`src/rtl/rd_pkg.sv`:
```
// rd_pkg: shared types and constants for the restoring divider.
// Holds the controller state encoding, the default operand width and
// a helper that sizes the step counter so it can hold the value W.
package rd_pkg;

    typedef enum logic [1:0] {
        IDLE = 2'd0,
        OP   = 2'd1,
        DONE = 2'd2
    } state_t;

    localparam int RD_W  = 8;
    localparam int RD_CW = $clog2(RD_W + 1);

    function automatic int rd_cnt_w(input int w);
        return $clog2(w + 1);
    endfunction

endpackage

```
`src/rtl/rd_if.sv`:
```
// rd_if: request/result bundle of the restoring divider.
// The master side issues start/x/y and observes the results; the slave
// side is the divider itself. The divzero wire only exists when the
// build defines RD_DIVZERO_FLAG_EN.
interface rd_if
    import rd_pkg::*;
#(
    parameter int W = RD_W
);

    logic         start;
    logic [W-1:0] x;
    logic [W-1:0] y;
    logic [W-1:0] quotient;
    logic [W-1:0] remainder;
    logic         done;
`ifdef RD_DIVZERO_FLAG_EN
    logic         divzero;

    modport master (output start, x, y, input quotient, remainder, done, divzero);
    modport slave  (input start, x, y, output quotient, remainder, done, divzero);
`else
    modport master (output start, x, y, input quotient, remainder, done);
    modport slave  (input start, x, y, output quotient, remainder, done);
`endif

endinterface

```
`src/rtl/rd_step.sv`:
```
// rd_step: one combinational restoring-division step.
// Shifts the next dividend bit into the partial remainder and subtracts
// the divisor when it fits. The trial value keeps one extra bit so a
// divisor close to 2^W-1 never makes the compare wrap.
module rd_step
    import rd_pkg::*;
#(
    parameter int W = RD_W
) (
    input  logic [W-1:0] rem_acc,
    input  logic         dvd_msb,
    input  logic [W-1:0] y,
    output logic [W-1:0] new_rem,
    output logic         q_bit
);

    logic [W:0]   trial;
    logic [W-1:0] trial_sub;

    // Trial remainder, compare and restore; when the divisor fits the
    // difference is below y, so its low W bits are the whole result.
    always_comb begin
        trial     = {rem_acc, dvd_msb};
        trial_sub = trial[W-1:0] - y;
        q_bit     = (trial >= {1'b0, y});
        new_rem   = q_bit ? trial_sub : trial[W-1:0];
    end

endmodule

```
`src/rtl/rd.sv`:
```
// rd: sequential unsigned restoring divider, one quotient bit per clock.
// A start seen in IDLE latches x and y, W steps run in OP, and DONE
// publishes quotient/remainder with a one-cycle done pulse.
// Optional feature: define RD_DIVZERO_FLAG_EN to add the divzero output,
// which reports that the finished operation had a zero divisor.
module rd
    import rd_pkg::*;
#(
    parameter int W = RD_W
) (
    input  logic clk,
    input  logic reset,
    rd_if.slave  bus
);

    localparam int CW = rd_cnt_w(W);

    state_t        state;
    logic [W-1:0]  dvd;
    logic [W-1:0]  y_reg;
    logic [W-1:0]  rem_acc;
    logic [CW-1:0] count;
    logic [W-1:0]  step_rem;
    logic          step_q;

    rd_step #(.W(W)) u_step (
        .rem_acc (rem_acc),
        .dvd_msb (dvd[W-1]),
        .y       (y_reg),
        .new_rem (step_rem),
        .q_bit   (step_q)
    );

    // Controller, datapath registers and result registers; the dividend
    // register doubles as the quotient accumulator as bits shift in.
    always_ff @(posedge clk) begin
        if (reset) begin
            state         <= IDLE;
            dvd           <= '0;
            y_reg         <= '0;
            rem_acc       <= '0;
            count         <= '0;
            bus.quotient  <= '0;
            bus.remainder <= '0;
            bus.done      <= 1'b0;
`ifdef RD_DIVZERO_FLAG_EN
            bus.divzero   <= 1'b0;
`endif
        end else begin
            bus.done <= 1'b0;
            case (state)
                IDLE: begin
                    if (bus.start) begin
                        dvd     <= bus.x;
                        y_reg   <= bus.y;
                        rem_acc <= '0;
                        count   <= CW'(W);
                        state   <= OP;
                    end
                end
                OP: begin
                    dvd     <= {dvd[W-2:0], step_q};
                    rem_acc <= step_rem;
                    count   <= count - CW'(1);
                    if (count == CW'(1)) begin
                        state <= DONE;
                    end
                end
                DONE: begin
                    bus.quotient  <= dvd;
                    bus.remainder <= rem_acc;
                    bus.done      <= 1'b1;
`ifdef RD_DIVZERO_FLAG_EN
                    bus.divzero   <= (y_reg == '0);
`endif
                    state         <= IDLE;
                end
                default: begin
                    state <= IDLE;
                end
            endcase
        end
    end

endmodule

```
`src/flat_wrapper.sv`:
```
// flat-port wrapper written by rule: the top's interface ports become plain ports
module rd_flat import rd_pkg::*;
#(
    parameter int W = RD_W
)
  (clk, reset, bus_start, bus_x, bus_y, bus_quotient, bus_remainder, bus_done);
  rd_if #(.W(W)) bus_i ();
  input  logic clk;
  input  logic reset;
  input wire logic [$bits(bus_i.start)-1:0] bus_start;
  input wire logic [$bits(bus_i.x)-1:0] bus_x;
  input wire logic [$bits(bus_i.y)-1:0] bus_y;
  output wire logic [$bits(bus_i.quotient)-1:0] bus_quotient;
  output wire logic [$bits(bus_i.remainder)-1:0] bus_remainder;
  output wire logic [$bits(bus_i.done)-1:0] bus_done;
  assign bus_i.start = bus_start;
  assign bus_i.x = bus_x;
  assign bus_i.y = bus_y;
  assign bus_quotient = bus_i.quotient;
  assign bus_remainder = bus_i.remainder;
  assign bus_done = bus_i.done;
  rd #(.W(W)) u_core (.clk(clk), .reset(reset), .bus(bus_i));
endmodule
```
`config.mk`:
```
export PLATFORM = asap7
export DESIGN_NAME = rd_flat
export DESIGN_NICKNAME = d
export VERILOG_FILES = /design/src/rtl/rd_pkg.sv /design/src/rtl/rd_if.sv /design/src/rtl/rd_step.sv /design/src/rtl/rd.sv /design/src/flat_wrapper.sv
export SDC_FILE = /design/constraint.sdc
export NUM_CORES = 1
export LEC_CHECK = 0
export ABC_AREA = 1
export BUFFER_PORTS_ARGS = -buffer_cell BUFx2_ASAP7_75t_R
export CORE_AREA = 1 1 10.7 10.9
export CORNER = TC
export CTS_CLUSTER_SIZE = 10
export DETAILED_ROUTE_END_ITERATION = 12
export DIE_AREA = 0 0 11.7 11.9
export SYNTH_ARGS = -nofsm -noshare
export SYNTH_HDL_FRONTEND = slang
export SYNTH_SLANG_ARGS = --single-unit
```
`constraint.sdc`:
```
# times in ps, capacitances in fF
create_clock -name clk -period 610 [get_ports clk]
set_input_delay 122 -clock clk [delete_from_list [all_inputs] [get_ports clk]]
set_output_delay 122 -clock clk [all_outputs]
set_load 0.5 [all_outputs]
```
Yosys cells after proc, flatten, opt, wreduce, memory -nomap -nowiden --
Cells that the tools add are included. Widths: inputs -> output; s select.
Storage, ports and cells: register bits 47, input port bits 19
Cells by class: mux-type cells 11, add/subtract/negate cells 2, order comparisons 1, eq/ne operators 5, reduce and logical (&&, ||, !) cells 5
Operators with widths (number):
- $pmux 8 s2 | 2
- $mux 8 | 3
- $ge 9x8->1 | 1
- $pmux 4 s2 | 1
- $sub 8x8->8 | 1
- $reduce_and 2->1 | 3
- $eq 4x1->1 const B | 1
- $mux 2 | 2
- $mux 4 | 1
- $pmux 2 s2 | 1
- $sub 4x1->4 const B | 1
- $eq 2x1->1 const B | 1
- $eq 2x2->1 const B | 1
- $logic_not 2->1 | 1
- $ne 2x1->1 const B | 1
- $ne 2x2->1 const B | 1
- $reduce_bool 2->1 | 1
- $mux 1 | 1

Logic depth before layout (Yosys ltp) --
Gate-level depths: netlist (run 1).
word-level depth 3, gate-level depth with buffers 9

Cells and area by module --
Synthesis (run 1) repeated with hierarchy kept, for this count alone.
Second synthesis, totals: cells, all modules 355, area total of the unflattened synthesis 42.457 um^2
By module, submodules not included:
- rd | area an instance 31.099 um^2, instances 1, cells an instance 245, sequential area each 13.705 um^2
- rd_step | area an instance 11.358 um^2, instances 1, cells an instance 110, sequential area each 0.000 um^2

Worst setup path before layout (run 1) --
No wires, ideal clock.
path kind in2reg, start point input port bus_start, end point register u_core.dvd[3], arrival time 255.2 ps, library setup time 20.3 ps, setup slack 334.5 ps, buffers on the path 2, stages on the path 6, cell sequence INVx1 > AO21x1 > BUFx3 > AND2x2 > BUFx2 > AO22x1
Between the ends: longest elaborated chain between the ends 2
Ends and longest elaborated chain:
- from (decl) | RTL line flat_wrapper.sv:10 | input wire logic [$bits(bus_i.start)-1:0] bus_start;
- $ne 2x2->1 (no line)
- $reduce_and 2->1 (no line)
- to (signal assigned) | RTL line rd.sv:54 | dvd <= bus.x;
- to (signal assigned) | RTL line rd.sv:62 | dvd <= {dvd[W-2:0], step_q};
- to (decl) | RTL line rd.sv:19 | logic [W-1:0] dvd;
No other way between the ends. A chain may end at the register's enable or synchronous reset.

==> impl_metrics.csv, run 1 <==
group,metric,value,unit
outcome,status,"completed",
logic_synthesis,synth_top_area_cell,"DFFHQNx1",
logic_synthesis,synth_top_area_share,33.2,%
route,viasPerCell,6.27,
logic_synthesis,synth.area.top_cells,"DFFHQNx1, NAND2x1, OAI21x1, OA21x2, NOR2x1",
finish,fin_nets,387,
timing,min_period,307,ps
setup_path,r2r_end,"u_core.bus.remainder[7]$_SDFFE_PP0P_",
setup_path,ff2ff_path_depth,4,
route,wl_m2,294,µm
timing,fmax,3250,MHz
grt,grt_pass1_wl,1.22,mm
power_and_ir_drop,pwr-share-comb,55.7,%
setup_path,rrSetupSlack,307,ps
route,drtIter0Drc,24,
timing,rsz0062_at_grt,"no",
grt,grt_max_degree,38,
power_and_ir_drop,clkPwrFrac,11.6,%
floorplanning,io_pins,36,
run,drv_cap,0,
worst_hold_path,hp-class,"reg2reg",
finish,utilization,48.8,%
setup_path,crit_fanout,37,
clock_tree,cts_setup_buffers,0,
placement,port_buffers,35,
finish,antenna_cells,0,
clock_tree,cts_resized,0,
logic_synthesis,ys_ff_latch,47,
grt,globalRouteTotalUtil,6.92,%
floorplanning,die_x,11.7,µm
power_and_ir_drop,switching_share,46.0,%
setup_path,rr_startpoint,"u_core.state[1]$_SDFFE_PP0P_",
route,dr_wl_m3,385,µm
logic_synthesis,ys_warn_count,1,
setup_path,crit_path_top_delay_cell,"AND3x1",
setup_path,path_cells,"BUFx2 -> INVx1 -> BUFx3 -> AND3x1 -> AND5x1",
worst_hold_path,hold-path-endpoint,"u_core.state[1]$_SDFFE_PP0P_",
timing,period_share,50.4,%
clock_tree,cts_buffer_depth,2,
timing,tightest_slew,128,ps
timing,clock_skew,5.96,ps
timing,tns,0,ps
placement,gp_congestion,0.551,
timing,relSlewSlack,59.9,%
floorplanning,start_util,43.9,%
clock_tree,htreeDepth,2,
setup_path,critPathLaunch,"reset",
clock_tree,cts_tree,"built",
setup_path,crit_arrival,349,ps
finish,final_layout_size_suffix_gt1_share,35.1,%
timing,slew_violations,0,
clock_tree,holdBufCountCts,0,
timing,finalHoldViolations,0,
route,route.detailed.drc,0,
worst_hold_path,whs_path_depth,1,
floorplanning,fp.dieH,11.9,µm
grt,grt_pass1_vias,2752,
finish,area_growth,11.1,%
setup_path,slowest_delay,88,ps
setup_path,crit_type,"in2reg",
timing,setup_viol,0,
power_and_ir_drop,finalPower,0.000379,W
worst_hold_path,hp-start,"u_core.count[2]$_SDFFE_PP0P_",
setup_path,start_kind,"primary input",
route,wl,748,µm
floorplanning,die-area,139,µm²
power_and_ir_drop,peakVddDrop,0.00337,V
clock_tree,cts.sinks,47,
logic_synthesis,synth_nets,355,
logic_synthesis,syn_area_per_cell,0.123,µm²
power_and_ir_drop,power_frac_seq,32.7,%
floorplanning,std_cell_rows,36,
route,drt-wirelength-per-cell,1.70,µm
logic_synthesis,yosysSeqAreaShare,33.2,%
route,vias,2757,
clock_tree,clk_latency,57,ps
clock_tree,clk_pin_slew,43,ps
finish,final_cell_mix,"INVx1, DFFHQNx1, NAND2x1",
grt,grt-ovfl-total,0,
floorplanning,coreArea,94.0,µm²
placement,post-dp-hpwl,592,µm
setup_path,crit_required,651,ps
power_and_ir_drop,power.density,8270,nW/µm²
route,postRouteAntennaNets,0,
logic_synthesis,synth_cell_types,30,
setup_path,end_kind,"register",
clock_tree,clockRootBuffer,"BUFx2",
route,dr_wl_m4,44,µm
clock_tree,cts_buffers,5,
power_and_ir_drop,p_leak,40.1,nW
route,firstDrtPassIters,3,
power_and_ir_drop,p_int,0.000205,W
power_and_ir_drop,p_sw,0.000174,W
logic_synthesis,synth_area,41.3,µm²
logic_synthesis,synth_cells,335,
-- per-layer routing --
layer  track usage [%]  part of all wire, %
M7                   0                    0
M6                   0                    0
M5                2.01                  3.3
M4                2.05                  5.9
M3                14.7                   51
M2                14.7                   39
-- kinds of logic after synthesis --
logic type	synth area share, %
xor+xnor	6.22
flops	33.2
simple gates	21.6
fa+ha+maj	0.495
compound gates	29.8
buf+inv	8.69
-- power by group through the flow --
| stage | Combinational (W) | Clock, W | Sequential (W) |
|---|---|---|---|
| floorplan | 0.000193 | 0 | 0.000126 |
| global placement | 0.000212 | 0 | 0.000128 |
| detailed placement | 0.000212 | 0 | 0.000129 |
| CTS | 0.000213 | 0.0000452 | 0.000124 |
| global route | 0.000222 | 0.0000475 | 0.000125 |
| finish | 0.000211 | 0.0000438 | 0.000124 |
-- critical path, delay by kind of cell --
kind / cells / cell delay [ps]
buffers and inverters: 3 / 77
and+or+nand+nor: 2 / 145
-- cell type report --
class | count | area [µm²]
Fill cell | 542 | 48.1
Tap cell | 72 | 2.10
Inverter | 57 | 2.68
Timing Repair Buffer | 37 | 2.73
Sequential cell | 47 | 13.7
Multi-Input combinational cell | 219 | 24.0
Clock inverter | 1 | 0.102
Clock buffer | 7 | 0.554
-- synth_stat cells --
master    count
AO22x1        3
INVx2         8
AO22x2        1
INVx1        47
BUFx2        10
AND5x1        1
OR4x1         1
BUFx3         2
INVx4         1
NAND2x1      42
AOI21x1      14
AO32x1        9
XNOR2x2       6
AND2x2        5
NOR3x2        1
AND3x1        7
DFFHQNx1     47
AO21x1       10
XOR2x2       10
OAI21x1      27
OA211x2      17
NAND2x2       3
FAx1          1
NOR2x1       25
INVx3         1
AOI22x1       1
OA21x2       27
NAND3x1       3
OAI22x1       1
NOR2x2        4
-- metrics by stage --
step / cells / cell area, µm² / hold WS, ps / setup WS, ps
after floorplan: 335 / 41.3 / 61.2 / 334
after global placement: 432 / 45.2 / 64.1 / 240
after detailed placement: 432 / 45.2 / 64.0 / 238
after CTS: 440 / 45.8 / 62.8 / 302
after global routing: 440 / 45.8 / 64.9 / 293
final: 440 / 45.8 / 62.6 / 303
-- worst max path at each step --
stage,endpoint,slack [ps],depth (start not counted)
after floorplan,u_core.dvd[3]$_SDFFE_PP0P_,334,6
after global placement,u_core.state[1]$_SDFFE_PP0P_,240,5
after detailed placement,u_core.state[1]$_SDFFE_PP0P_,238,5
after CTS,u_core.state[1]$_SDFFE_PP0P_,302,5
after global routing,u_core.bus.remainder[7]$_SDFFE_PP0P_,293,4
final,u_core.state[1]$_SDFFE_PP0P_,303,5
No activity file was read; power rests on OpenSTA's default activity.
==> inputs of run 2 (changes only) <==
--- a/config.mk
+++ b/config.mk
@@ -12,6 +12,7 @@
 export CTS_CLUSTER_SIZE = 10
 export DETAILED_ROUTE_END_ITERATION = 12
 export DIE_AREA = 0 0 11.7 11.9
+export PLACE_DENSITY = 0.67
 export SYNTH_ARGS = -nofsm -noshare
 export SYNTH_HDL_FRONTEND = slang
 export SYNTH_SLANG_ARGS = --single-unit
==> constraint.sdc (replaced) <==
# times in ps, capacitances in fF
create_clock -name clk -period 260 [get_ports clk]
set_input_delay 52 -clock clk [delete_from_list [all_inputs] [get_ports clk]]
set_output_delay 52 -clock clk [all_outputs]
set_load 0.5 [all_outputs]
==> run 2 against run 1 <==
The run now ends with negative setup slack unresolved. Global-route usage grew 0.23 points. Count of clock-buffer cells in the layout grew 1. Clock skew is 0.49 ps higher.
==> impl_metrics.csv, run 2 (synthesized netlist as in run 1, its figures left out) <==
group,metric,value,unit
finish,area_growth,20.3,%
finish,layout_commonest_cell,"INVx1",
clock_tree,clk_latency,57,ps
finish,multi_input_area,24.1,µm²
outcome,failed_checks,"negative setup slack",
power_and_ir_drop,finalPower,0.00101,W
setup_path,critPathTopFamily,"simple AND/OR/NAND/NOR gates",
clock_tree,cts_tree,"built",
clock_tree,cts.sinks,47,
setup_path,crit_fanout,5,
placement,port_buffers,35,
route,viasPerCell,6.31,
setup_path,ff2ff_path_depth,6,
finish,utilization,52.8,%
floorplanning,die-area,139,µm²
setup_path,slowest_delay,80,ps
timing,relSlewSlack,76.4,%
clock_tree,holdBufCountCts,0,
placement,post-dp-hpwl,617,µm
finish,seqCellArea,13.7,µm²
grt,globalRouteTotalUtil,7.15,%
floorplanning,std_cell_rows,36,
power_and_ir_drop,peakVddDrop,0.00530,V
outcome,status,"complete, but fails checks",
floorplanning,die_x,11.7,µm
route,wl,787,µm
route,postRouteAntennaNets,0,
finish,fin_nets,424,
setup_path,rrSetupSlack,-2,ps
timing,clock_skew,6.45,ps
worst_hold_path,whs_path_depth,2,
finish,antenna_cells,0,
floorplanning,io_pins,36,
clock_tree,cts_buffer_depth,2,
timing,period_share,101,%
grt,grt_max_degree,29,
clock_tree,htreeDepth,2,
route,drt-wirelength-per-cell,1.65,µm
grt,grt_pass1_vias,2893,
finish,n_fill_cell,543,
setup_path,crit_required,319,ps
worst_hold_path,hp-start,"reset",
power_and_ir_drop,p_leak,47.2,nW
floorplanning,start_util,43.9,%
setup_path,rr_startpoint,"u_core.y_reg[4]$_SDFFE_PP0P_",
grt,grt_pass1_wl,1.29,mm
timing,tightest_slew,75.6,ps
setup_path,cp_common_cell,"NAND2x1",
finish,final_cell_mix,"INVx1, DFFHQNx1, NAND2x1",
setup_path,path_buf_inv,0,
timing,min_period,262,ps
setup_path,crit_arrival,321,ps
clock_tree,cts_buffers,5,
finish,final_layout_size_suffix_gt1_share,41.2,%
placement,gp_congestion,0.578,
timing,finalHoldViolations,0,
worst_hold_path,hp-class,"in2reg",
floorplanning,fp.dieH,11.9,µm
clock_tree,clockRootBuffer,"BUFx2",
route,firstDrtPassIters,3,
timing,slew_violations,0,
route,drtIter0Drc,33,
route,route.detailed.drc,0,
setup_path,r2r_end,"u_core.dvd[0]$_SDFFE_PP0P_",
route,vias,3008,
timing,rsz0062_at_grt,"yes",
setup_path,end_kind,"register",
timing,worst_slack,-1.77,ps
setup_path,path_cells,"XNOR2x2 -> NAND2x2 -> NOR2x1 -> NAND2x1 -> NAND2x1 -> AO22x2",
timing,setup_viol,3,
power_and_ir_drop,power.density,20300,nW/µm²
floorplanning,coreArea,94.0,µm²
run,drv_cap,0,
timing,fmax,3820,MHz
setup_path,crit_type,"reg2reg",
setup_path,start_kind,"register",
grt,grt-ovfl-total,0,
worst_hold_path,hold-path-endpoint,"u_core.count[1]$_SDFFE_PP0P_",
setup_path,crit_path_top_delay_cell,"DFFHQNx1",
clock_tree,clk_pin_slew,46,ps
## run 2: how the worst max path moves through the flow
stage | startpoint | cells after the start | endpoint
after floorplan | u_core.dvd[7]$_SDFFE_PP0P_ | 8 | u_core.rem_acc[4]$_SDFFE_PP0P_
after global placement | u_core.rem_acc[1]$_SDFFE_PP0P_ | 7 | u_core.rem_acc[4]$_SDFFE_PP0P_
after detailed placement | u_core.rem_acc[1]$_SDFFE_PP0P_ | 7 | u_core.rem_acc[4]$_SDFFE_PP0P_
after CTS | u_core.rem_acc[0]$_SDFFE_PP0P_ | 6 | u_core.rem_acc[6]$_SDFFE_PP0P_
after global routing | u_core.rem_acc[3]$_SDFFE_PP0P_ | 9 | u_core.rem_acc[3]$_SDFFE_PP0P_
final | u_core.y_reg[4]$_SDFFE_PP0P_ | 6 | u_core.dvd[0]$_SDFFE_PP0P_
## run 2: power breakdown
| group | internal (W) | switching (W) | total, W |
|---|---|---|---|
| Clock | 0.0000776 | 0.0000732 | 0.000151 |
| Combinational | 0.000240 | 0.000333 | 0.000574 |
| Sequential | 0.000256 | 0.0000280 | 0.000284 |
| Total | 0.000574 | 0.000435 | 0.00101 |
## run 2: routing by layer
metal  up-vias  share of wire [%]  global-route usage (%)  routed length, µm
M1        1238                  -                       -                  -
M2        1622                 39                    15.8                310
M3         125                 51                    15.2                399
M4          23                7.0                    1.82                 55
M5           0                2.8                    1.77                 22
M6           0                  0                       0                  0
M7           -                  0                       0                  0
## run 2: worst register-to-register path, stage delays in order, from the launching register on
cell and delay (ps):
DFFHQNx1 80, XNOR2x2 49, NAND2x2 25, NOR2x1 20
NAND2x1 25, NAND2x1 29, AO22x2 35
## run 2: per-stage QoR
| step | worst slack (ps) | setup TNS, ps | std cells | area, µm² | hold slack [ps] |
|---|---|---|---|---|---|
| 5_1_grt | -12.6 | -89.1 | 477 | 49.6 | 0.407 |
| 3_5_place_dp | -0.665 | -0.665 | 461 | 47.8 | 64.0 |
| 2_1_floorplan | 4.26 | 0 | 335 | 41.3 | 46.7 |
| 4_1_cts | -1.22 | -1.22 | 470 | 49.0 | 2.49 |
| 3_3_place_gp | -1.31 | -1.31 | 461 | 47.8 | 63.9 |
| 6_report | -1.77 | -2.99 | 477 | 49.6 | 3.12 |
## run 2: final cells by class
class | instances | share of cell area (%)
Inverter | 57 | 5.40
Timing Repair Buffer | 73 | 12.1
Sequential cell | 47 | 27.7
Multi-Input combinational cell | 220 | 48.5
Clock buffer | 8 | 2.17
Tap cell | 72 | 4.23
## run 2: what timing repair did
action,4_1_cts,5_1_grt
cloned,0,1
endpoints found under the hold margin,0,0
resized for setup,1,1
setup buffers,1,6
pin swaps,5,5
setup endpoints to repair,5,9
==> inputs of run 3 (changes only) <==
--- a/config.mk
+++ b/config.mk
@@ -7,12 +7,14 @@
 export LEC_CHECK = 0
 export ABC_AREA = 1
 export BUFFER_PORTS_ARGS = -buffer_cell BUFx2_ASAP7_75t_R
-export CORE_AREA = 1 1 10.7 10.9
+export CELL_PAD_IN_SITES_DETAIL_PLACEMENT = 0
+export CELL_PAD_IN_SITES_GLOBAL_PLACEMENT = 1
+export CORE_AREA = 1 1 9.5 13.1
 export CORNER = TC
 export CTS_CLUSTER_SIZE = 10
 export DETAILED_ROUTE_END_ITERATION = 12
-export DIE_AREA = 0 0 11.7 11.9
-export PLACE_DENSITY = 0.67
+export DIE_AREA = 0 0 10.5 14.1
+export PLACE_DENSITY_LB_ADDON = 0.1
 export SYNTH_ARGS = -nofsm -noshare
 export SYNTH_HDL_FRONTEND = slang
 export SYNTH_SLANG_ARGS = --single-unit
==> run 3 against run 2 <==
The run now ends clean. Core utilization is 2.9 points lower. Clock skew decreased by 2.9 ps. Critical path depth rose by 1. First-iteration DRC count up 24%. Sequential power is essentially flat. Count of clock-buffer cells in the layout fell by 2. Die area increased by 6.3%. Non-clock buffer count is 1 higher. Worst setup slack improved by 4.9 ps.
==> impl_metrics.csv, run 3 (synthesized netlist as in run 1, its figures left out) <==
group,metric,value,unit
placement,post-dp-hpwl,673,µm
setup_path,crit_arrival,314,ps
grt,grt_max_degree,34,
placement,gp_congestion,0.545,
route,drt-wirelength-per-cell,1.73,µm
clock_tree,clk_pin_slew,29,ps
timing,tightest_slew,80.2,ps
floorplanning,start_util,41.2,%
route,postRouteAntennaNets,0,
setup_path,cp_common_cell,"NAND2x1",
setup_path,path_buf_inv,1,
setup_path,end_kind,"register",
floorplanning,die_x,10.5,µm
route,viasPerCell,6.03,
route,vias,2978,
timing,finalHoldViolations,0,
clock_tree,cts_buffer_depth,2,
clock_tree,cts.sinks,47,
grt,grt_pass1_wl,1.37,mm
timing,hold_ws,6.58,ps
grt,grt-ovfl-total,0,
finish,layout_commonest_cell,"INVx1",
setup_path,start_kind,"register",
floorplanning,fp.dieH,14.1,µm
finish,final_layout_size_suffix_gt1_share,41.9,%
finish,final_cell_mix,"INVx1, NAND2x1, DFFHQNx1",
finish,fin_area,50.0,µm²
power_and_ir_drop,power.density,19600,nW/µm²
timing,relSlewSlack,74.9,%
setup_path,crit_fanout,4,
clock_tree,holdBufCountCts,0,
outcome,status,"completed",
placement,postPlaceCellArea,48.4,µm²
clock_tree,cts_tree,"built",
floorplanning,coreArea,100,µm²
power_and_ir_drop,p_leak,46.9,nW
run,drv_cap,0,
timing,setup_viol,0,
timing,clock_skew,3.55,ps
worst_hold_path,hp-class,"in2reg",
setup_path,crit_path_top_delay_cell,"DFFHQNx1",
route,drtIter0Drc,41,
finish,fin_nets,425,
finish,area_growth,21.1,%
grt,grt_pass1_vias,2833,
route,wl,853,µm
placement,placed_cells,478,
setup_path,crit_type,"reg2reg",
clock_tree,clk_latency,59,ps
setup_path,path_cells,"XOR2x2 -> NOR2x2 -> NAND2x2 -> INVx3 -> NAND2x1 -> NAND2x1 -> AO22x2",
clock_tree,cts_buffers,5,
setup_path,critPathTopFamily,"simple AND/OR/NAND/NOR gates",
finish,fin_cells,494,
route,firstDrtPassIters,3,
timing,tns,0,ps
floorplanning,io_pins,36,
placement,port_buffers,35,
route,route.detailed.drc,0,
timing,slew_violations,0,
floorplanning,die-area,148,µm²
timing,period_share,98.8,%
timing,min_period,257,ps
timing,rsz0062_at_grt,"yes",
clock_tree,clockRootBuffer,"BUFx4",
floorplanning,std_cell_rows,44,
finish,antenna_cells,0,
timing,fmax,3890,MHz
grt,globalRouteTotalUtil,7.38,%
setup_path,slowest_delay,72,ps
setup_path,crit_required,317,ps
power_and_ir_drop,finalPower,0.000979,W
power_and_ir_drop,peakVddDrop,0.00474,V
clock_tree,htreeDepth,2,
## run 3: changes by cell type in the layout (fill, tap and decap cells not counted)
cell and change:
BUFx10 -1, BUFx2 -6, BUFx24 -1, BUFx3 +1, BUFx4 +5, BUFx4f +1
DFFHQNx1 -2, DFFHQNx2 +2, INVx3 +1, INVx6 +1
## run 3: power by group
part / internal, W / total, W / switching [W]
registers: 0.000257 / 0.000286 / 0.0000285
clock network: 0.0000465 / 0.000124 / 0.0000770
logic: 0.000238 / 0.000570 / 0.000331
## run 3: final timing paths
kind	startpoint	end	slack [ps]	cells past startpoint
setup reg to reg	u_core.rem_acc[4]$_SDFFE_PP0P_	u_core.dvd[0]$_SDFFE_PP0P_	3	7
hold reg to reg	u_core.count[2]$_SDFFE_PP0P_	u_core.state[1]$_SDFFE_PP0P_	65	1
hold / removal	reset	u_core.count[1]$_SDFFE_PP0P_	7	2
setup / recovery	u_core.rem_acc[4]$_SDFFE_PP0P_	u_core.dvd[0]$_SDFFE_PP0P_	3	7
## run 3: final cells by class
class,count,area (µm²)
fillers,553,50.1
multi-input cells,220,24.1
flip-flops and latches,47,13.8
repair buffers,74,6.08
inverters,57,2.68
well taps,88,2.57
clock buffers,6,0.627
clock inverters,2,0.190
## run 3: stage by stage
stage                     worst slack [ps]  util (%)
after global placement               -1.45      48.4
after CTS                           0.0916      49.2
after detailed placement           -0.0673      48.4
after floorplan                       4.26         -
after global routing                 -4.60      49.9
final                                 3.16      49.9
## run 3: repair_timing
item                       4_1_cts  5_1_grt
setup endpoints to repair        0        9
setup buffers                    0        7
resized for setup                0        4
## run 3: worst reg2reg max path, stage by stage, from the launching register on
cell      delay (ps)
DFFHQNx1          72
XOR2x2            49
NOR2x2            15
NAND2x2           22
INVx3             13
NAND2x1           25
NAND2x1           26
AO22x2            34
## run 3: per-layer routing
metal | up-vias | wire length, µm | track usage, %
M1 | 1240 | - | -
M2 | 1625 | 332 | 15.3
M3 | 87 | 458 | 16.0
M4 | 26 | 36 | 1.89
M5 | 0 | 26 | 2.35
M6 | 0 | 0 | 0
M7 | - | 0 | 0
